The PDK used here is IHP SG13G2 with a modified .lib file: the timing, capacitance and power values were changed, while the .lef, .gds and wire RC files are unchanged. All results below are for the modified .lib, and differ from what the original PDK gives.

$ cat config.mk
export PLATFORM = ihp-sg13g2
export DESIGN_NAME = tone_mapping_ctrl_flat
export DESIGN_NICKNAME = d
export VERILOG_FILES = /design/src/rtl/tone_mapping_ctrl_if.sv /design/src/rtl/tone_mapping_ctrl.sv /design/src/flat_wrapper.sv
export SDC_FILE = /design/constraint.sdc
export NUM_CORES = 1
export LEC_CHECK = 0
export BUFFER_PORTS_ARGS = -buffer_cell sg13g2_buf_1
export CAP_MARGIN = 20
export CORE_MARGIN = 20
export CORE_UTILIZATION = 40
export CTS_CLUSTER_DIAMETER = 50
export DETAILED_ROUTE_END_ITERATION = 10
export GPL_ROUTABILITY_DRIVEN = 1
export LIB_FILES = /design/modified/sg13g2_stdcell_typ_1p20V_25C.lib
export PLACE_DENSITY_LB_ADDON = 0.12
export SLEW_MARGIN = 20
export SYNTH_ARGS = -nofsm -noshare
export SYNTH_HDL_FRONTEND = slang
export SYNTH_SLANG_ARGS = --single-unit
$ cat constraint.sdc
create_clock -name clk -period 4.2 [get_ports clk]
set_input_delay 0 -clock clk [delete_from_list [all_inputs] [get_ports clk]]
set_output_delay 0 -clock clk [all_outputs]
set_load 0.01 [all_outputs]
$ cat src/rtl/tone_mapping_ctrl_if.sv
// tone_mapping_ctrl_if: pixel stream bundle (framing, qualifier, data)
interface tone_mapping_ctrl_if #(parameter int W = 10);
   logic sop;
   logic eop;
   logic valid;
   logic [W-1:0] data;
   modport master (output sop, eop, valid, data);
   modport slave (input sop, eop, valid, data);
endinterface

$ cat src/rtl/tone_mapping_ctrl.sv
// tone_mapping_ctrl: per-frame min/max tracker committing clamped (min, range) tone-map parameters
module tone_mapping_ctrl #(
   parameter int W = 10,
   parameter int PIX_W = 22,
   parameter int MIN_RANGE = 16
) (
   input  logic clk,
   input  logic reset_n,
   tone_mapping_ctrl_if.slave pix,
   output logic [W-1:0] min_o,
   output logic [W-1:0] range_o,
   output logic params_upd,
   output logic [15:0] frame_cnt,
   output logic [PIX_W-1:0] pix_cnt_o,
   output logic err_sop,
   output logic err_eop,
   output logic err_orphan,
   output logic busy
);
   localparam logic [W-1:0] MR = W'(MIN_RANGE);
   localparam logic [W-1:0] LIM = {W{1'b1}} - MR;
   typedef enum logic [1:0] {IDLE, ACTIVE, COMMIT} state_t;
   state_t state, nxt;
   logic [W-1:0] min_acc, max_acc, d;
   logic [PIX_W-1:0] pix_acc;
   logic s_beat, e_beat;
   always_comb begin
      s_beat = pix.valid & pix.sop;
      e_beat = pix.valid & pix.eop;
      d = max_acc - min_acc;
      nxt = (state == ACTIVE || s_beat) ? (e_beat ? COMMIT : ACTIVE) : IDLE;
   end
   // COMMIT cycle behaves as IDLE for incoming beats, so a sop there starts the next frame
   always_ff @(posedge clk or negedge reset_n) begin
      if (!reset_n) begin
         state <= IDLE;
         min_acc <= '0;
         max_acc <= '0;
         pix_acc <= '0;
         min_o <= '0;
         range_o <= '1;
         params_upd <= 1'b0;
         frame_cnt <= '0;
         pix_cnt_o <= '0;
         err_sop <= 1'b0;
         err_eop <= 1'b0;
         err_orphan <= 1'b0;
         busy <= 1'b0;
      end else begin
         state <= nxt;
         busy <= nxt != IDLE;
         params_upd <= state == COMMIT;
         err_sop <= state == ACTIVE && s_beat;
         err_eop <= state != ACTIVE && e_beat && !pix.sop;
         err_orphan <= state != ACTIVE && pix.valid && !pix.sop && !pix.eop;
         if (state == COMMIT) begin
            range_o <= d >= MR ? d : MR;
            min_o <= (d >= MR || min_acc < LIM) ? min_acc : LIM;
            pix_cnt_o <= pix_acc;
            frame_cnt <= frame_cnt + 1'b1;
         end
         if (s_beat) begin
            min_acc <= pix.data;
            max_acc <= pix.data;
            pix_acc <= PIX_W'(1);
         end else if (state == ACTIVE && pix.valid) begin
            min_acc <= pix.data < min_acc ? pix.data : min_acc;
            max_acc <= pix.data > max_acc ? pix.data : max_acc;
            pix_acc <= &pix_acc ? pix_acc : pix_acc + 1'b1;
         end
      end
   end
endmodule

$ cat src/flat_wrapper.sv
// flat-port wrapper written by rule: the top's interface ports become plain ports
module tone_mapping_ctrl_flat 
#(
   parameter int W = 10,
   parameter int PIX_W = 22,
   parameter int MIN_RANGE = 16
)
  (clk, reset_n, min_o, range_o, params_upd, frame_cnt, pix_cnt_o, err_sop, err_eop, err_orphan, busy, pix_sop, pix_eop, pix_valid, pix_data);
  tone_mapping_ctrl_if #(.W(W)) pix_i ();
  input  logic clk;
  input  logic reset_n;
  output logic [W-1:0] min_o;
  output logic [W-1:0] range_o;
  output logic params_upd;
  output logic [15:0] frame_cnt;
  output logic [PIX_W-1:0] pix_cnt_o;
  output logic err_sop;
  output logic err_eop;
  output logic err_orphan;
  output logic busy;
  input wire logic [$bits(pix_i.sop)-1:0] pix_sop;
  input wire logic [$bits(pix_i.eop)-1:0] pix_eop;
  input wire logic [$bits(pix_i.valid)-1:0] pix_valid;
  input wire logic [$bits(pix_i.data)-1:0] pix_data;
  assign pix_i.sop = pix_sop;
  assign pix_i.eop = pix_eop;
  assign pix_i.valid = pix_valid;
  assign pix_i.data = pix_data;
  tone_mapping_ctrl #(.W(W), .PIX_W(PIX_W), .MIN_RANGE(MIN_RANGE)) u_core (.clk(clk), .reset_n(reset_n), .pix(pix_i), .min_o(min_o), .range_o(range_o), .params_upd(params_upd), .frame_cnt(frame_cnt), .pix_cnt_o(pix_cnt_o), .err_sop(err_sop), .err_eop(err_eop), .err_orphan(err_orphan), .busy(busy));
endmodule
$ cat ihp-sg13g2_excerpts/config.mk
# From ihp-sg13g2/config.mk (excerpt)
# A value set with ?= is a default, which the design's own settings replace.
export DONT_USE_CELLS += \
sg13g2_lgcp_1 \
sg13g2_sighold \
sg13g2_slgcp_1 \
sg13g2_dfrbp_2
export CORE_MARGIN ?= 17.5
export PLACE_DENSITY ?= 0.65
export MIN_ROUTING_LAYER    ?= Metal2
export MAX_ROUTING_LAYER    ?= Metal5
$ cat ihp-sg13g2_excerpts/tech.lef
# From ihp-sg13g2/lef/sg13g2_tech.lef (excerpt)
LAYER Metal1
  TYPE ROUTING ;
  DIRECTION HORIZONTAL ;
  PITCH 0.42 ;
  WIDTH 0.16 ;
END Metal1
LAYER Metal2
  TYPE ROUTING ;
  DIRECTION VERTICAL ;
  PITCH 0.48 ;
  WIDTH 0.20 ;
END Metal2
LAYER Metal3
  TYPE ROUTING ;
  DIRECTION HORIZONTAL ;
  PITCH 0.42 ;
  WIDTH 0.20 ;
END Metal3
LAYER Metal4
  TYPE ROUTING ;
  DIRECTION VERTICAL ;
  PITCH 0.48 ;
  WIDTH 0.20 ;
END Metal4
LAYER Metal5
  TYPE ROUTING ;
  DIRECTION HORIZONTAL ;
  PITCH 0.42 ;
  WIDTH 0.20 ;
END Metal5
# From ihp-sg13g2/lef/sg13g2_stdcell.lef (excerpt)
SITE CoreSite
  CLASS CORE ;
  SIZE 0.48 BY 3.78 ;
END CoreSite
$ cat ihp-sg13g2_excerpts/setRC.tcl
# From ihp-sg13g2/setRC.tcl (excerpt)
# kohm/um and pF/um, for estimates until the routed wires are extracted.
set_layer_rc -layer Metal2 -resistance 2.53519E-03 -capacitance 1.69121E-04
set_layer_rc -layer Metal3 -resistance 1.54329E-03 -capacitance 1.82832E-04
set_layer_rc -layer Metal4 -resistance 6.31424E-04 -capacitance 1.66454E-04
set_layer_rc -layer Metal5 -resistance 6.84051E-04 -capacitance 8.57431E-05
set_wire_rc -signal -resistance 2.07259E-03 -capacitance 1.73072E-04
set_wire_rc -clock -resistance 2.48603E-03 -capacitance 1.44812E-04
$ cat ihp-sg13g2_excerpts/modified/cells.lib
/* Modified .lib (not the original IHP SG13G2 values) */
/* Excerpt of the modified library that the flow read. Cells: for some kinds of gate, the type with
   the most total area after synthesis of run 1. It also covers part of the worst setup path after
   synthesis of run 1. Some of that path's arcs have their delay table, with only the index points
   near the path's slews and loads. Of an arc's conditions, only those that set its delay on the
   path are kept. The other tables are samples, cut to their first index points. Other cells,
   attributes and tables are omitted. */
/* /design/modified/sg13g2_stdcell_typ_1p20V_25C.lib (modified) */
library (sg13g2_stdcell_typ_1p20V_25C) {
  delay_model : table_lookup;
  capacitive_load_unit (1,pf);
  leakage_power_unit : "1pW";
  time_unit : "1ns";
  voltage_unit : "1V";
  input_threshold_pct_fall : 50;
  input_threshold_pct_rise : 50;
  nom_voltage : 1.2;
  output_threshold_pct_fall : 50;
  output_threshold_pct_rise : 50;
  slew_lower_threshold_pct_fall : 20;
  slew_lower_threshold_pct_rise : 20;
  slew_upper_threshold_pct_fall : 80;
  slew_upper_threshold_pct_rise : 80;
  power_lut_template (POWER_7x7ds1) {
    variable_1 : input_transition_time;
    variable_2 : total_output_net_capacitance;
  }
  lu_table_template (TIMING_DELAY_7x7ds1) {
    variable_1 : input_net_transition;
    variable_2 : total_output_net_capacitance;
  }
  power_lut_template (passive_POWER_7x1ds1) {
    variable_1 : input_transition_time;
  }
  cell (sg13g2_a21o_1) {
    area : 12.7008;
    pin (X) {
      direction : "output";
      function : "((A1*A2)+B1)";
      max_capacitance : 0.3;
      timing () {
        related_pin : "A1";
        timing_sense : positive_unate;
        timing_type : combinational;
        when : "!B1";
        cell_rise (TIMING_DELAY_7x7ds1) {
          index_1 ("0.0186, 0.0966");
          index_2 ("0.001, 0.0234");
          values ( \
            "0.149422, 0.280201", \
            "0.21579, 0.346799" \
          );
        }
      }
    }
    pin (A1) {
      direction : "input";
      capacitance : 0.00315239;
    }
    pin (A2) {
      direction : "input";
      capacitance : 0.00325651;
    }
    pin (B1) {
      direction : "input";
      capacitance : 0.00305269;
    }
  }
  cell (sg13g2_a21oi_1) {
    area : 9.072;
    cell_leakage_power : 155.689;
    pin (Y) {
      direction : "output";
      function : "!((A1*A2)+B1)";
      max_capacitance : 0.3;
    }
    pin (A1) {
      direction : "input";
      capacitance : 0.00349615;
    }
    pin (A2) {
      direction : "input";
      capacitance : 0.00353741;
    }
    pin (B1) {
      direction : "input";
      capacitance : 0.00333882;
    }
  }
  cell (sg13g2_and2_1) {
    area : 9.072;
    cell_leakage_power : 154.123;
    pin (X) {
      direction : "output";
      function : "(A*B)";
      max_capacitance : 0.3;
    }
    pin (A) {
      direction : "input";
      capacitance : 0.00302565;
    }
    pin (B) {
      direction : "input";
      capacitance : 0.00301798;
    }
  }
  cell (sg13g2_and3_1) {
    area : 12.7008;
    pin (X) {
      direction : "output";
      function : "(A*B*C)";
      max_capacitance : 0.3;
      timing () {
        related_pin : "B";
        timing_sense : positive_unate;
        timing_type : combinational;
        cell_rise (TIMING_DELAY_7x7ds1) {
          index_1 ("0.0186, 0.0966");
          index_2 ("0.001, 0.0234");
          values ( \
            "0.153612, 0.270587", \
            "0.201161, 0.319252" \
          );
        }
      }
    }
    pin (A) {
      direction : "input";
      capacitance : 0.00301751;
    }
    pin (B) {
      direction : "input";
      capacitance : 0.00299215;
    }
    pin (C) {
      direction : "input";
      capacitance : 0.00300175;
    }
  }
  cell (sg13g2_buf_1) {
    area : 7.2576;
    cell_leakage_power : 175.404;
    pin (X) {
      direction : "output";
      function : "A";
      max_capacitance : 0.3;
    }
    pin (A) {
      direction : "input";
      capacitance : 0.0027387;
    }
  }
  cell (sg13g2_buf_2) {
    area : 9.072;
    pin (X) {
      direction : "output";
      function : "A";
      max_capacitance : 0.6;
      timing () {
        related_pin : "A";
        timing_sense : positive_unate;
        timing_type : combinational;
        cell_rise (TIMING_DELAY_7x7ds1) {
          index_1 ("0.0186, 0.0966");
          index_2 ("0.001, 0.0468");
          values ( \
            "0.0728888, 0.164063", \
            "0.121561, 0.21414" \
          );
        }
      }
    }
    pin (A) {
      direction : "input";
      capacitance : 0.0031693;
    }
  }
  cell (sg13g2_dfrbpq_1) {
    area : 48.9888;
    cell_leakage_power : 719.828;
    pin (Q) {
      direction : "output";
      function : "IQ";
      max_capacitance : 0.3;
      timing () {
        related_pin : "CLK";
        timing_sense : non_unate;
        timing_type : rising_edge;
        cell_rise (TIMING_DELAY_7x7ds1) {
          index_1 ("0.0186, 0.0966");
          index_2 ("0.001, 0.0234, 0.039");
          values ( \
            "0.251662, 0.356705, 0.426444", \
            "0.312152, 0.41812, 0.488046" \
          );
        }
      }
    }
    pin (CLK) {
      direction : "input";
      capacitance : 0.00271429;
      internal_power () {
        rise_power (passive_POWER_7x1ds1) {
          index_1 ("0.0186, 0.0966");
          values ( \
            "0.0162388, 0.0156709" \
          );
        }
      }
    }
    pin (D) {
      direction : "input";
      capacitance : 0.00139123;
    }
    pin (RESET_B) {
      direction : "input";
      capacitance : 0.00498493;
    }
    ff (IQ,IQN) {
      clear : "RESET_B'";
      clocked_on : "CLK";
      next_state : "D";
    }
  }
  cell (sg13g2_inv_1) {
    area : 5.4432;
    cell_leakage_power : 132.937;
    pin (Y) {
      direction : "output";
      function : "!(A)";
      max_capacitance : 0.3;
      timing () {
        related_pin : "A";
        timing_sense : negative_unate;
        timing_type : combinational;
        cell_rise (TIMING_DELAY_7x7ds1) {
          index_1 ("0.0186, 0.0966, 0.174");
          index_2 ("0.001, 0.0234");
          values ( \
            "0.0351656, 0.145174", \
            "0.0681151, 0.217818", \
            "0.0845754, 0.275361" \
          );
        }
      }
    }
    pin (A) {
      direction : "input";
      capacitance : 0.00324022;
    }
  }
  cell (sg13g2_mux2_1) {
    area : 18.144;
    cell_leakage_power : 300.534;
    pin (X) {
      direction : "output";
      function : "(!S*A0)+(S*A1)";
      max_capacitance : 0.3;
      timing () {
        related_pin : "A0";
        timing_sense : positive_unate;
        timing_type : combinational;
        cell_rise (TIMING_DELAY_7x7ds1) {
          index_1 ("0.0186, 0.0966, 0.174");
          index_2 ("0.001, 0.0234");
          values ( \
            "0.0956479, 0.181146", \
            "0.138643, 0.224544", \
            "0.167901, 0.254883" \
          );
        }
      }
      internal_power () {
        related_pin : "S";
        rise_power (POWER_7x7ds1) {
          index_1 ("0.0186, 0.0966, 0.174");
          index_2 ("0.001, 0.0234");
          values ( \
            "0.0105291, 0.0109705", \
            "0.0104231, 0.0108422", \
            "0.0103869, 0.0107239" \
          );
        }
      }
    }
    pin (A0) {
      direction : "input";
      capacitance : 0.00305861;
    }
    pin (A1) {
      direction : "input";
      capacitance : 0.00317307;
    }
    pin (S) {
      direction : "input";
      capacitance : 0.00555534;
    }
  }
  cell (sg13g2_nand2_1) {
    area : 7.2576;
    cell_leakage_power : 187.677;
    pin (Y) {
      direction : "output";
      function : "!(A*B)";
      max_capacitance : 0.3;
      timing () {
        related_pin : "B";
        timing_sense : negative_unate;
        timing_type : combinational;
        cell_rise (TIMING_DELAY_7x7ds1) {
          index_1 ("0.0186, 0.0966");
          index_2 ("0.001, 0.0234, 0.039");
          values ( \
            "0.0346876, 0.11821, 0.174932", \
            "0.0684299, 0.17485, 0.233197" \
          );
        }
      }
    }
    pin (A) {
      direction : "input";
      capacitance : 0.00360741;
    }
    pin (B) {
      direction : "input";
      capacitance : 0.00372265;
    }
  }
  cell (sg13g2_nor2_1) {
    area : 7.2576;
    cell_leakage_power : 190.724;
    pin (Y) {
      direction : "output";
      function : "!(A+B)";
      max_capacitance : 0.3;
      timing () {
        related_pin : "B";
        timing_sense : negative_unate;
        timing_type : combinational;
        cell_fall (TIMING_DELAY_7x7ds1) {
          index_1 ("0.0186, 0.0966");
          index_2 ("0.001, 0.0234, 0.039");
          values ( \
            "0.0293979, 0.0988124, 0.145003", \
            "0.0578833, 0.160507, 0.210636" \
          );
        }
      }
    }
    pin (A) {
      direction : "input";
      capacitance : 0.00322312;
    }
    pin (B) {
      direction : "input";
      capacitance : 0.0030942;
    }
  }
  cell (sg13g2_o21ai_1) {
    area : 9.072;
    cell_leakage_power : 217.821;
    pin (Y) {
      direction : "output";
      function : "!((A1+A2)*B1)";
      max_capacitance : 0.3;
      timing () {
        related_pin : "A2";
        timing_sense : negative_unate;
        timing_type : combinational;
        cell_fall (TIMING_DELAY_7x7ds1) {
          index_1 ("0.0186, 0.0966");
          index_2 ("0.001, 0.0234");
          values ( \
            "0.0522988, 0.177785", \
            "0.0832122, 0.224426" \
          );
        }
      }
      internal_power () {
        related_pin : "B1";
        rise_power (POWER_7x7ds1) {
          index_1 ("0.0186, 0.0966");
          index_2 ("0.001, 0.0234");
          values ( \
            "0.00210589, 0.0027445", \
            "0.00191518, 0.002451" \
          );
        }
      }
    }
    pin (A1) {
      direction : "input";
      capacitance : 0.00418072;
    }
    pin (A2) {
      direction : "input";
      capacitance : 0.00414234;
    }
    pin (B1) {
      direction : "input";
      capacitance : 0.00397994;
    }
  }
  cell (sg13g2_or4_2) {
    area : 16.3296;
    cell_leakage_power : 243.222;
    pin (X) {
      direction : "output";
      function : "(A+B+C+D)";
      max_capacitance : 0.6;
      timing () {
        related_pin : "A";
        timing_sense : positive_unate;
        timing_type : combinational;
        cell_rise (TIMING_DELAY_7x7ds1) {
          index_1 ("0.0186, 0.0966");
          index_2 ("0.001, 0.0468");
          values ( \
            "0.0932579, 0.184004", \
            "0.147719, 0.238765" \
          );
        }
      }
    }
    pin (A) {
      direction : "input";
      capacitance : 0.00233681;
    }
    pin (B) {
      direction : "input";
      capacitance : 0.00227057;
    }
    pin (C) {
      direction : "input";
      capacitance : 0.00224179;
    }
    pin (D) {
      direction : "input";
      capacitance : 0.00216403;
    }
  }
  cell (sg13g2_xnor2_1) {
    area : 14.5152;
    cell_leakage_power : 214.244;
    pin (Y) {
      direction : "output";
      function : "!(A^B)";
      max_capacitance : 0.3;
      timing () {
        related_pin : "A";
        timing_sense : non_unate;
        timing_type : combinational;
        cell_rise (TIMING_DELAY_7x7ds1) {
          index_1 ("0.0186, 0.0966");
          index_2 ("0.001, 0.0234, 0.039");
          values ( \
            "0.0990009, 0.339275, 0.502952", \
            "0.149127, 0.397821, 0.56216" \
          );
        }
      }
    }
    pin (A) {
      direction : "input";
      capacitance : 0.00545314;
    }
    pin (B) {
      direction : "input";
      capacitance : 0.00493566;
    }
  }
}
(results with the modified .lib)
### Use of the excerpt's cells after synthesis of run 1

Cells by type
* dfrbpq_1: count 107, area 5241.8 um^2
* mux2_1: count 41, area 743.9 um^2
* o21ai_1: count 80, area 725.8 um^2
* nand2_1: count 69, area 500.8 um^2
* xnor2_1: count 23, area 333.8 um^2
* nor2_1: count 28, area 203.2 um^2
* a21oi_1: count 22, area 199.6 um^2
* inv_1: count 32, area 174.2 um^2
* buf_1: count 16, area 116.1 um^2
* and2_1: count 12, area 108.9 um^2
* buf_2: count 9, area 81.6 um^2
* a21o_1: count 5, area 63.5 um^2
* and3_1: count 5, area 63.5 um^2
* or4_2: count 3, area 49.0 um^2
* other types (20): count 108, area 1204.5 um^2
* total: count 560, area 9810.2 um^2

### Slew, load and delay along the worst setup path after synthesis of run 1

Ideal clock, no wire load.

* kind: flip-flop to flip-flop
* launch clock arrival: 0.0000 ns

Arcs
* dfrbpq_1: pins CLK->Q, transitions rise->rise, input slew 0.0000 ns, fanout 1, load 0.0105 pF, arc delay 0.2819 ns, output arrival 0.2819 ns
* buf_8: pins A->X, transitions rise->rise, input slew 0.0866 ns, fanout 8, load 0.0271 pF, arc delay 0.1289 ns, output arrival 0.4108 ns
* and3_1: pins B->X, transitions rise->rise, input slew 0.0390 ns, fanout 1, load 0.0032 pF, arc delay 0.1777 ns, output arrival 0.5885 ns
* buf_2: pins A->X, transitions rise->rise, input slew 0.0567 ns, fanout 5, load 0.0160 pF, arc delay 0.1267 ns, output arrival 0.7151 ns
* and4_1: pins C->X, transitions rise->rise, input slew 0.0589 ns, fanout 4, load 0.0129 pF, arc delay 0.3018 ns, output arrival 1.0169 ns
* and4_1: pins C->X, transitions rise->rise, input slew 0.1217 ns, fanout 1, load 0.0032 pF, arc delay 0.2779 ns, output arrival 1.2948 ns
* buf_2: pins A->X, transitions rise->rise, input slew 0.0642 ns, fanout 6, load 0.0204 pF, arc delay 0.1404 ns, output arrival 1.4352 ns
* and3_2: pins B->X, transitions rise->rise, input slew 0.0704 ns, fanout 4, load 0.0166 pF, arc delay 0.2681 ns, output arrival 1.7033 ns
* a21o_1: pins A1->X, transitions rise->rise, input slew 0.0964 ns, fanout 1, load 0.0028 pF, arc delay 0.2260 ns, output arrival 1.9294 ns
* buf_1: pins A->X, transitions rise->rise, input slew 0.0539 ns, fanout 3, load 0.0096 pF, arc delay 0.1171 ns, output arrival 2.0465 ns
* nor2_1: pins B->Y, transitions rise->fall, input slew 0.0650 ns, fanout 1, load 0.0043 pF, arc delay 0.0594 ns, output arrival 2.1059 ns
* buf_4: pins A->X, transitions fall->fall, input slew 0.0477 ns, fanout 10, load 0.0366 pF, arc delay 0.1316 ns, output arrival 2.2375 ns
* buf_4: pins A->X, transitions fall->fall, input slew 0.0559 ns, fanout 10, load 0.0356 pF, arc delay 0.1358 ns, output arrival 2.3734 ns
* nand2_1: pins B->Y, transitions fall->rise, input slew 0.0553 ns, fanout 1, load 0.0044 pF, arc delay 0.0648 ns, output arrival 2.4381 ns
* o21ai_1: pins A2->Y, transitions rise->fall, input slew 0.0524 ns, fanout 1, load 0.0014 pF, arc delay 0.0681 ns, output arrival 2.5062 ns

* arrival: 2.5062 ns
* required time: 3.9858 ns
* setup slack: 1.4797 ns

(results with the modified .lib)
==> impl_metrics.json, run 1 <==
{
  "crit_arrival_ps": 3800,
  "skew_ps": 20.67,
  "wl_metal3_microns": 8645,
  "antenna_left": 0,
  "wirelength_metal2_microns": 8931,
  "num-fill-cells": 1375,
  "path_clk_slew_ps": 40,
  "min_period_ps": 3550,
  "relSlewSlack_pct": 76.14,
  "max_freq_ghz": 0.2817,
  "final_nets": 692,
  "cp_max_fo": 8,
  "area_growth_syn_to_layout_pct": 16.03,
  "placement.cell_area_sq_um": 10350,
  "detailedRoute.firstPassIterationCount": 4,
  "globalplace.congestion": 0.5158,
  "clock_latency_ps": 460,
  "syn-mean-instance-area_sq_um": 17.52,
  "fin_setup_tns_ps": 0,
  "grt_start_max_net_pins": 17,
  "hpwl_microns": 13510,
  "grt_total_usage_pct": 6.335,
  "path_cells": "and3_1 -> and4_1 -> and4_1 -> and3_2 -> a21o_1 -> nor2_1 -> buf_1 -> nand3_1 -> o21ai_1",
  "initial_core_util_pct": 41.59,
  "slowest_stage": "a21o_1",
  "synth_warnings": 1,
  "wl_per_cell_microns": 25.97,
  "die_x_microns": 196.6,
  "antenna_cells": 0,
  "ys_seq_elements": 107,
  "drc": 0,
  "grt_pass1_wl_microns": 28790,
  "antenna_found_initial": 0,
  "grt_pass1_vias": 4492,
  "dieArea_sq_um": 38660,
  "timing_worst_setup_path_type": "flop to flop",
  "p_per_area_nw_per_um2": 382.9,
  "tritoncts": "built",
  "post_route_cells_drive_above_1_share_pct": 4.706,
  "peak_supply_drop_mv": 3.454,
  "post-cts-setup-buffer-count": 0,
  "pwr-share-comb_pct": 17.6,
  "crit_path_end_kind": "flop",
  "fin_crit_sh_pct": 84.52,
  "grt_setup_unrepaired": "false",
  "status": "complete, but fails checks",
  "critPathRequiredTime_ps": 4450,
  "grt.overflow.total": 0,
  "intPower_mw": 3.549,
  "failing_checks": "max-fanout violations",
  "synth.cell_area_sq_um": 9810,
  "total_via_count_after_detailed_routing": 4196,
  "clock_tree.buffer_depth": 2,
  "synthCells": 560,
  "cpMostUsedCell": "and4_1",
  "max_cap_viol_count": 0,
  "p_sw_uw": 808.6,
  "tritoncts.num_buffers": 17,
  "detailroute.wirelength.metal4_microns": 83,
  "start_kind": "flop",
  "final-max-slew-violation-count": 0,
  "hold_violations": 0,
  "io_buffers": 77,
  "io_pins": 78,
  "fp.dieH_microns": 196.6,
  "fanout_violations": 1,
  "setup_violations": 0,
  "average_vias_per_placed_instance": 6.171,
  "netSwitchingFraction_pct": 18.55,
  "count_of_cells_resized_by_post_cts_repair": 0,
  "floorplan_core_area_sq_um": 23590,
  "cts_max_level": 4,
  "timing.hold.worst.class": "primary input to async pin",
  "drt_wl_total_microns": 17660,
  "post_synth_num_cell_types": 34,
  "timing_worst_slew_pin_value_ps": 598.3,
  "n_tap_cell": 0,
  "power_leakage_nw": 1396,
  "synth_sequential_area_ratio_pct": 53.43,
  "cpPeakStageDelay_ps": 470,
  "synthesis.nets": 575,
  "power_frac_seq_pct": 58.2,
  "first_iter_violations": 157,
  "clkSinkCount": 107,
  "clkPwrFrac_pct": 24.3,
  "final_cell_area_sq_um": 11380,
  "cts-root-buf": "buf_8",
  "floorplan.rows": 40
}
-- critical path, delay by kind of cell, from the launching register on --
| family | cells | cell delay (ps) |
|---|---|---|
| buffers and inverters | 1 | 280 |
| DFF | 1 | 430 |
| and+or+nand+nor | 6 | 2060 |
| AOI/OAI and AO/OA | 2 | 560 |
-- area by class of cell --
cell class	instances	area, sq um	area share (%)
clock buffers	22	785.6	6.902
flip-flops and latches	107	5242	46.05
multi-input cells	390	4104	36.05
inverters	33	185.1	1.626
repair buffers	128	1067	9.372
-- layer usage --
metal	share of wire, %	global-route usage, %
Metal3	49	11.10
Metal2	51	14.59
Metal5	0	0
Metal4	0.47	0
-- cell usage after synthesis --
master,instances,area [sq um]
and2_1,12,108.9
nand3b_1,1,12.70
nand3_1,20,181.4
a21o_1,5,63.50
xor2_1,5,72.58
and3_2,5,63.50
a21oi_1,22,199.6
dfrbpq_1,107,5242
o21ai_1,80,725.8
nor4_1,1,10.89
mux2_2,1,19.96
nand2b_2,1,14.52
nand2_1,69,500.8
nor2b_1,12,108.9
nand2b_1,18,163.3
inv_4,1,10.89
a221oi_1,8,116.1
buf_1,16,116.1
a22oi_1,8,86.79
inv_1,32,174.2
nor2_1,28,203.2
xnor2_1,23,333.8
a21oi_2,2,29.03
and3_1,5,63.50
buf_8,1,23.59
nand4_1,6,65.32
mux2_1,41,743.9
nor3_1,5,45.36
or2_1,1,9.072
nor2_2,1,10.89
or4_2,3,48.99
buf_2,9,81.65
and4_1,7,101.6
buf_4,4,58.06
-- power groups by stage --
stage,Clock [mW],Combinational (mW),Sequential [mW]
after floorplan,0,0.589,2.53
final,1.06,0.766,2.54
after global routing,1.12,0.842,2.55
after detailed placement,0,0.761,2.57
after CTS,1.07,0.774,2.54
after global placement,0,0.756,2.56
-- metrics by stage --
stage                     power [mW]  util (%)  worst slack [ps]  instances  hold slack [ps]
final                          4.359     48.26             650.3        680            34.74
after global placement         3.315     43.89             857.7        643            254.0
after global routing           4.519     48.26             381.2        680            14.24
after floorplan                3.122         -              1480        560            91.52
after CTS                      4.385     48.26             660.7        680            60.09
after detailed placement       3.327     43.89             725.6        643            265.1
-- registers in the layout, indices dropped and copies added, names as in the netlist --
register	count
u_core.pix_acc	22
u_core.min_acc	10
u_core.err_eop	1
u_core.max_acc	10
u_core.state	2
u_core.err_orphan	1
u_core.min_o	10
u_core.pix_cnt_o	22
u_core.params_upd	1
u_core.busy	1
u_core.range_o	10
u_core.err_sop	1
u_core.frame_cnt	16
-- cells in the final DEF, fill, tap and decap left out, drive strengths merged --
| cell type | netlist | final |
|---|---|---|
| nor2 | 29 | 29 |
| inv | 33 | 33 |
| a21o | 5 | 5 |
| nand4 | 6 | 6 |
| dfrbpq | 107 | 107 |
| o21ai | 80 | 80 |
| xor2 | 5 | 5 |
| nor3 | 5 | 5 |
| nand3 | 20 | 20 |
| dlygate4sd3 | 0 | 15 |
| nand2 | 69 | 69 |
| mux2 | 42 | 42 |
| and2 | 12 | 12 |
| xnor2 | 23 | 23 |
| a221oi | 8 | 8 |
| a22oi | 8 | 8 |
| nor4 | 1 | 1 |
| or2 | 1 | 1 |
| or4 | 3 | 3 |
| and3 | 10 | 10 |
| nand3b | 1 | 1 |
| a21oi | 24 | 24 |
| buf | 30 | 135 |
| nand2b | 19 | 19 |
| nor2b | 12 | 12 |
| and4 | 7 | 7 |
-- logic make-up (layout without fill, tap and decap cells) --
group / Yosys count / in the layout / share of synthesized area [%]
XOR/XNOR: 28 / 28 / 4.143
AO/OA/AOI/OAI: 125 / 125 / 12.44
flip-flops: 107 / 107 / 53.43
AND/OR/NAND/NOR: 195 / 195 / 17.46
buffers and inverters: 63 / 183 / 4.735
multiplexers: 42 / 42 / 7.786
-- what timing repair did --
action / 4_1_cts / 5_1_grt
endpoints found under the setup margin: 0 / 0
hold buffers: 15 / 0
hold endpoints to repair: 25 / 0
-- final timing paths --
path / depth (start not counted) / slack, ps / startpoint / endpoint
min reg2reg: 2 / 480 / u_core.range_o[5] / u_core.range_o[5]
max in group asynchronous: 5 / 2840 / reset_n / u_core.frame_cnt[2]
max reg2reg: 9 / 650 / u_core.pix_acc[0] / u_core.pix_acc[7]
max: 9 / 650 / u_core.pix_acc[0] / u_core.pix_acc[7]
min: 1 / 30 / reset_n / u_core.pix_cnt_o[18]
min in group clk: 3 / 310 / pix_eop / u_core.state[1]
No activity file was read; power rests on OpenSTA's default activity.
==> run 2: changes to the inputs <==
clock period = 3.4 ns   (was 4.2 ns; I/O delays follow)
(results with the modified .lib)
==> run 2 against run 1 <==
Against the previous run:
- the flow still finishes with violations (max-fanout violations)
- clock skew fell by 17 ps
- cell count rose by 1.3%
- fmax rose by 14%
- design area rose by 0.53%
- largest cell class unchanged
- largest power group unchanged
==> impl_metrics.json, run 2 (synthesis results as in run 1) <==
{
  "status": "complete, but fails checks",
  "failing_checks": "max-fanout violations",
  "utilization_pct": 48.52,
  "tritoncts": "built",
  "min_period_ps": 3111,
  "max_freq_ghz": 0.3215,
  "first_iter_violations": 121,
  "clkSinkCount": 107,
  "cpLargestDelayFamily": "compound AO/OA/AOI/OAI gates",
  "slowest_stage": "a221oi_1",
  "critPathRequiredTime_ps": 3660,
  "floorplan_core_area_sq_um": 23590,
  "hold_violations": 0,
  "worstPathBufferInverterCount": 0,
  "highest_count_cells_in_the_layout_ignoring_fill_and_taps": "125 x buf_1, 107 x dfrbpq_1, 80 x o21ai_1",
  "detailroute.wirelength.metal4_microns": 200,
  "power_leakage_nw": 1399,
  "wirelength_metal2_microns": 8750,
  "peak_supply_drop_mv": 4.261,
  "fin_crit_sh_pct": 91.49,
  "wl_metal3_microns": 8676,
  "timing.hold.worst.class": "primary input to flop",
  "antenna_cells": 0,
  "hpwl_microns": 13810,
  "p_per_area_nw_per_um2": 471.4,
  "average_vias_per_placed_instance": 6.077,
  "worst_r2r_path_cells": 8,
  "tritoncts.num_buffers": 17,
  "crit_arrival_ps": 3370,
  "fin_setup_tns_ps": 0,
  "timing_worst_setup_path_type": "flop to flop",
  "cp_max_fo": 6,
  "grt_total_usage_pct": 6.245,
  "wl_per_cell_microns": 25.58,
  "cpMostUsedCell": "a221oi_1",
  "total_via_count_after_detailed_routing": 4187,
  "detailedRoute.firstPassIterationCount": 4,
  "die_x_microns": 196.6,
  "num-fill-cells": 1358,
  "dieArea_sq_um": 38660,
  "skew_ps": 4.048,
  "clock_tree.buffer_depth": 2,
  "worst_hold_path_stage_count": 2,
  "n_tap_cell": 0,
  "start_kind": "flop",
  "cts-root-buf": "buf_8",
  "area_growth_syn_to_layout_pct": 16.64,
  "io_pins": 78,
  "clock_latency_ps": 440,
  "antenna_left": 0,
  "top_layer": "Metal4",
  "drt_wl_total_microns": 17630,
  "grt_setup_unrepaired": "false",
  "path_cells": "nand2b_2 -> a221oi_1 -> a221oi_1 -> o21ai_1 -> mux2_1 -> a221oi_1 -> o21ai_1 -> and2_1",
  "setup_violations": 0,
  "post_route_cells_drive_above_1_share_pct": 4.935,
  "fanout_violations": 1,
  "grt.overflow.total": 0,
  "initial_core_util_pct": 41.59,
  "grt_start_max_net_pins": 17,
  "antenna_found_initial": 0,
  "timing_worst_slew_pin_value_ps": 493.2,
  "reg.largest.list": "u_core.pix_acc (22), u_core.pix_cnt_o (22), u_core.frame_cnt (16)",
  "final_nets": 701,
  "cts_max_level": 4,
  "cpPeakStageDelay_ps": 440,
  "relSlewSlack_pct": 80.33,
  "floorplan.rows": 40,
  "globalplace.congestion": 0.5131,
  "drc": 0,
  "fp.dieH_microns": 196.6,
  "layout_commonest_cell": "buf_1",
  "final-max-slew-violation-count": 0,
  "grt_pass1_vias": 4369,
  "critical_path.reg2reg.startpoint": "u_core.min_acc[0]",
  "worst_r2r_endpoint": "u_core.min_o[4]",
  "crit_path_end_kind": "flop",
  "timing.reg2reg.setup_slack_ps": 290,
  "io_buffers": 77,
  "min-delay-start": "pix_valid",
  "path_clk_slew_ps": 40,
  "grt_pass1_wl_microns": 28130,
  "hold-path-endpoint": "u_core.pix_acc[20]",
  "max_cap_viol_count": 0
}
## run 2: cell types whose count changed in the layout (fill, tap and decap cells not counted), sizes merged
cell | before | now
buf | 135 | 145
dlygate4sd3 | 15 | 14
## run 2: final cells by class
class                   instances  area (sq um)  share of cell area [%]
multi-input cells             390          4104                   35.86
clock buffers                  22         785.6                   6.865
flip-flops and latches        107          5242                   45.81
repair buffers                137          1127                   9.846
inverters                      33         185.1                   1.617
## run 2: through the flow
stage,hold WS (ps),instance area [sq um],cells,worst slack [ps],total power [mW]
global placement,253.5,10410,651,316.2,4.107
detailed placement,265.3,10410,651,188.3,4.118
global route,31.37,11440,689,24.32,5.591
finish,43.92,11440,689,289.5,5.395
floorplan,91.52,9810,560,679.7,3.857
CTS,9.110,11430,687,153.0,5.430
## run 2: repair_timing
action,in CTS,in global routing
hold buffers,14,0
endpoints found under the hold margin,24,0
setup buffers,0,2
resized for setup,0,0
endpoints found under the setup margin,0,6
## run 2: per-layer routing
layer | vias to the layer above | track usage [%]
Metal2 | 1886 | 14.18
Metal3 | 37 | 10.99
Metal5 | - | 0
Metal4 | 0 | 0.1373
Metal1 | 2264 | -
## run 2: how the worst max path moves through the flow
stage | startpoint | to | slack [ps] | cells past startpoint
5_1_grt | u_core.pix_acc[1] | u_core.pix_acc[1] | 20 | 9
3_5_place_dp | u_core.min_acc[0] | u_core.min_o[4] | 190 | 8
3_3_place_gp | u_core.min_acc[0] | u_core.min_o[4] | 320 | 8
6_report | u_core.min_acc[0] | u_core.min_o[4] | 290 | 8
2_1_floorplan | u_core.pix_acc[0] | u_core.pix_acc[9] | 680 | 14
4_1_cts | u_core.min_acc[0] | u_core.min_o[4] | 150 | 8
## run 2: where the power goes
| group | internal (mW) | switching (mW) |
|---|---|---|
| combinational | 0.498 | 0.473 |
| sequential | 2.98 | 0.141 |
| clock | 0.920 | 0.385 |
==> run 3: changes to the inputs <==
--- a/config.mk
+++ b/config.mk
@@ -10,9 +10,10 @@
 export CORE_MARGIN = 20
 export CORE_UTILIZATION = 40
-export CTS_CLUSTER_DIAMETER = 50
+export CTS_CLUSTER_DIAMETER = 80
 export DETAILED_ROUTE_END_ITERATION = 10
 export GPL_ROUTABILITY_DRIVEN = 1
 export LIB_FILES = /design/modified/sg13g2_stdcell_typ_1p20V_25C.lib
 export PLACE_DENSITY_LB_ADDON = 0.12
+export REMOVE_ABC_BUFFERS = 1
 export SLEW_MARGIN = 20
 export SYNTH_ARGS = -nofsm -noshare
==> constraint.sdc (replaced) <==
create_clock -name clk -period 3.4 [get_ports clk]
set_input_delay 0.85 -clock clk [delete_from_list [all_inputs] [get_ports clk]]
set_output_delay 0.85 -clock clk [all_outputs]
set_load 0.01 [all_outputs]
(results with the modified .lib)
==> run 3 against run 2 <==
Against the previous run:
- the flow still finishes with violations (max-fanout violations)
- critical path type unchanged
- sequential cell count stayed put
- highest routed layer unchanged
- clock skew hardly changed
- non-clock buffer count is 2 lower
- register-to-register slack better by 50 ps
- via count is 2.1% lower
- cell count is 0.29% lower
==> impl_metrics.json, run 3 (synthesis results as in run 1) <==
{
  "status": "complete, but fails checks",
  "failing_checks": "max-fanout violations",
  "n_tap_cell": 0,
  "p_sw_uw": 999.1,
  "average_vias_per_placed_instance": 5.968,
  "timing_worst_slew_pin_value_ps": 417.1,
  "tritoncts.num_buffers": 17,
  "cpPeakStageDelay_ps": 400,
  "number_of_hold_buffers_added_after_cts": 0,
  "tritoncts": "built",
  "total_via_count_after_detailed_routing": 4100,
  "cp_max_fo": 8,
  "timing.reg2reg.setup_slack_ps": 340,
  "initial_core_util_pct": 41.59,
  "die_x_microns": 196.6,
  "grt_pass1_wl_microns": 27950,
  "drt_wl_total_microns": 17430,
  "grt.overflow.total": 0,
  "hold_violations": 0,
  "cpLargestDelayFamily": "simple AND/OR/NAND/NOR gates",
  "fanout_violations": 1,
  "antenna_cells": 0,
  "count_of_cells_resized_by_post_cts_repair": 0,
  "antenna_left": 0,
  "skew_ps": 3.891,
  "detailedRoute.firstPassIterationCount": 4,
  "placement.cell_area_sq_um": 10510,
  "max_freq_ghz": 0.3272,
  "post_route_cells_drive_above_1_share_pct": 4.803,
  "path_clk_slew_ps": 40,
  "min-delay-start": "u_core.min_o[5]",
  "final-max-slew-violation-count": 0,
  "grt_pass1_vias": 4346,
  "cts-root-buf": "buf_8",
  "grt_total_usage_pct": 6.222,
  "final_cell_area_sq_um": 11300,
  "grt_start_max_net_pins": 17,
  "p_per_area_nw_per_um2": 476.9,
  "wl_per_cell_microns": 25.37,
  "final_nets": 699,
  "globalplace.congestion": 0.5024,
  "drc": 0,
  "cts_max_level": 4,
  "timing_worst_setup_path_type": "flop to flop",
  "layout_commonest_cell": "buf_1",
  "critPathRequiredTime_ps": 3620,
  "fin_setup_tns_ps": 0,
  "io_buffers": 77,
  "highest_count_cells_in_the_layout_ignoring_fill_and_taps": "138 x buf_1, 107 x dfrbpq_1, 80 x o21ai_1",
  "setup_violations": 0,
  "path_cells": "and3_1 -> and4_1 -> and4_1 -> and3_2 -> a21o_1 -> buf_1 -> buf_1 -> nor2b_1 -> a21oi_1",
  "crit_arrival_ps": 3270,
  "power_leakage_nw": 1405,
  "floorplan.rows": 40,
  "post-cts-setup-buffer-count": 0,
  "clkPwrFrac_pct": 24.1,
  "grt_setup_unrepaired": "false",
  "worstPathBufferInverterCount": 2,
  "peak_supply_drop_mv": 4.448,
  "worst_r2r_endpoint": "u_core.pix_acc[0]",
  "antenna_found_initial": 0,
  "io_pins": 78,
  "timing.hold.worst.class": "flop to flop",
  "area_growth_syn_to_layout_pct": 15.18,
  "worst_r2r_path_cells": 9,
  "wirelength_metal2_microns": 9241,
  "fp.dieH_microns": 196.6,
  "hpwl_microns": 13990,
  "slowest_stage": "dfrbpq_1",
  "clock_latency_ps": 440,
  "crit_path_end_kind": "flop",
  "worst_hold_path_stage_count": 2,
  "clkSinkCount": 107,
  "intPower_mw": 4.388,
  "first_iter_violations": 167,
  "detailroute.wirelength.metal4_microns": 141,
  "hold-path-endpoint": "u_core.min_o[5]",
  "dieArea_sq_um": 38660,
  "clock_tree.buffer_depth": 2,
  "critical_path.reg2reg.startpoint": "u_core.pix_acc[1]",
  "fin_crit_sh_pct": 89.90,
  "wl_metal3_microns": 8047,
  "reg.largest.list": "u_core.pix_acc (22), u_core.pix_cnt_o (22), u_core.frame_cnt (16)",
  "min_period_ps": 3057,
  "relSlewSlack_pct": 83.36,
  "netSwitchingFraction_pct": 18.54,
  "max_cap_viol_count": 0,
  "pwr-share-comb_pct": 18.1,
  "floorplan_core_area_sq_um": 23590,
  "power_frac_seq_pct": 57.7,
  "start_kind": "flop"
}
==> run 3: worst max path at each step <==
| stage | start | endpoint | cells after the start |
|---|---|---|---|
| global placement | pix_data[0] | u_core.max_acc[0] | 10 |
| finish | u_core.pix_acc[1] | u_core.pix_acc[0] | 9 |
| detailed placement | pix_data[0] | u_core.max_acc[0] | 10 |
| global route | u_core.pix_acc[1] | u_core.pix_acc[0] | 9 |
| CTS | u_core.pix_acc[1] | u_core.pix_acc[0] | 9 |
| floorplan | u_core.state[0] | u_core.frame_cnt[15] | 9 |
==> run 3: area by class of cell <==
cell class	count	area, sq um
clock buffer	22	785.6
fill	1372	12290
inverter	33	185.1
multi-input combinational	390	4104
sequential	107	5242
timing repair buffer	135	983.4
==> run 3: metal layers <==
metal	GRT usage, %	part of all wire (%)	vias to the layer above
Metal5	0	0	-
Metal4	0	0.81	0
Metal3	10.42	46	40
Metal2	14.95	53	1793
Metal1	-	-	2267
==> run 3: power groups by stage <==
stage | registers [mW] | clock network (mW) | logic, mW
2_1_floorplan | 3.15 | 0 | 0.680
3_3_place_gp | 3.14 | 0 | 0.973
3_5_place_dp | 3.15 | 0 | 0.986
4_1_cts | 3.12 | 1.32 | 0.990
5_1_grt | 3.14 | 1.37 | 1.08
6_report | 3.11 | 1.30 | 0.976
==> run 3: per-stage QoR <==
step                      power [mW]  hold slack (ps)  instances  worst slack [ps]  utilization (%)
after CTS                      5.429            473.4        687             330.2            47.91
after floorplan                3.827            431.8        530             -1009                -
after detailed placement       4.137            452.2        665             155.7            44.58
after global routing           5.589            495.4        687             68.28            47.91
final                          5.389            470.1        687             343.4            47.91
after global placement         4.117            450.7        665             263.4            44.58
==> run 3: tightest hold or removal path: stages (launching register included) <==
cell      delay [ps]
dfrbpq_1         300
nand2_1           60
o21ai_1           60
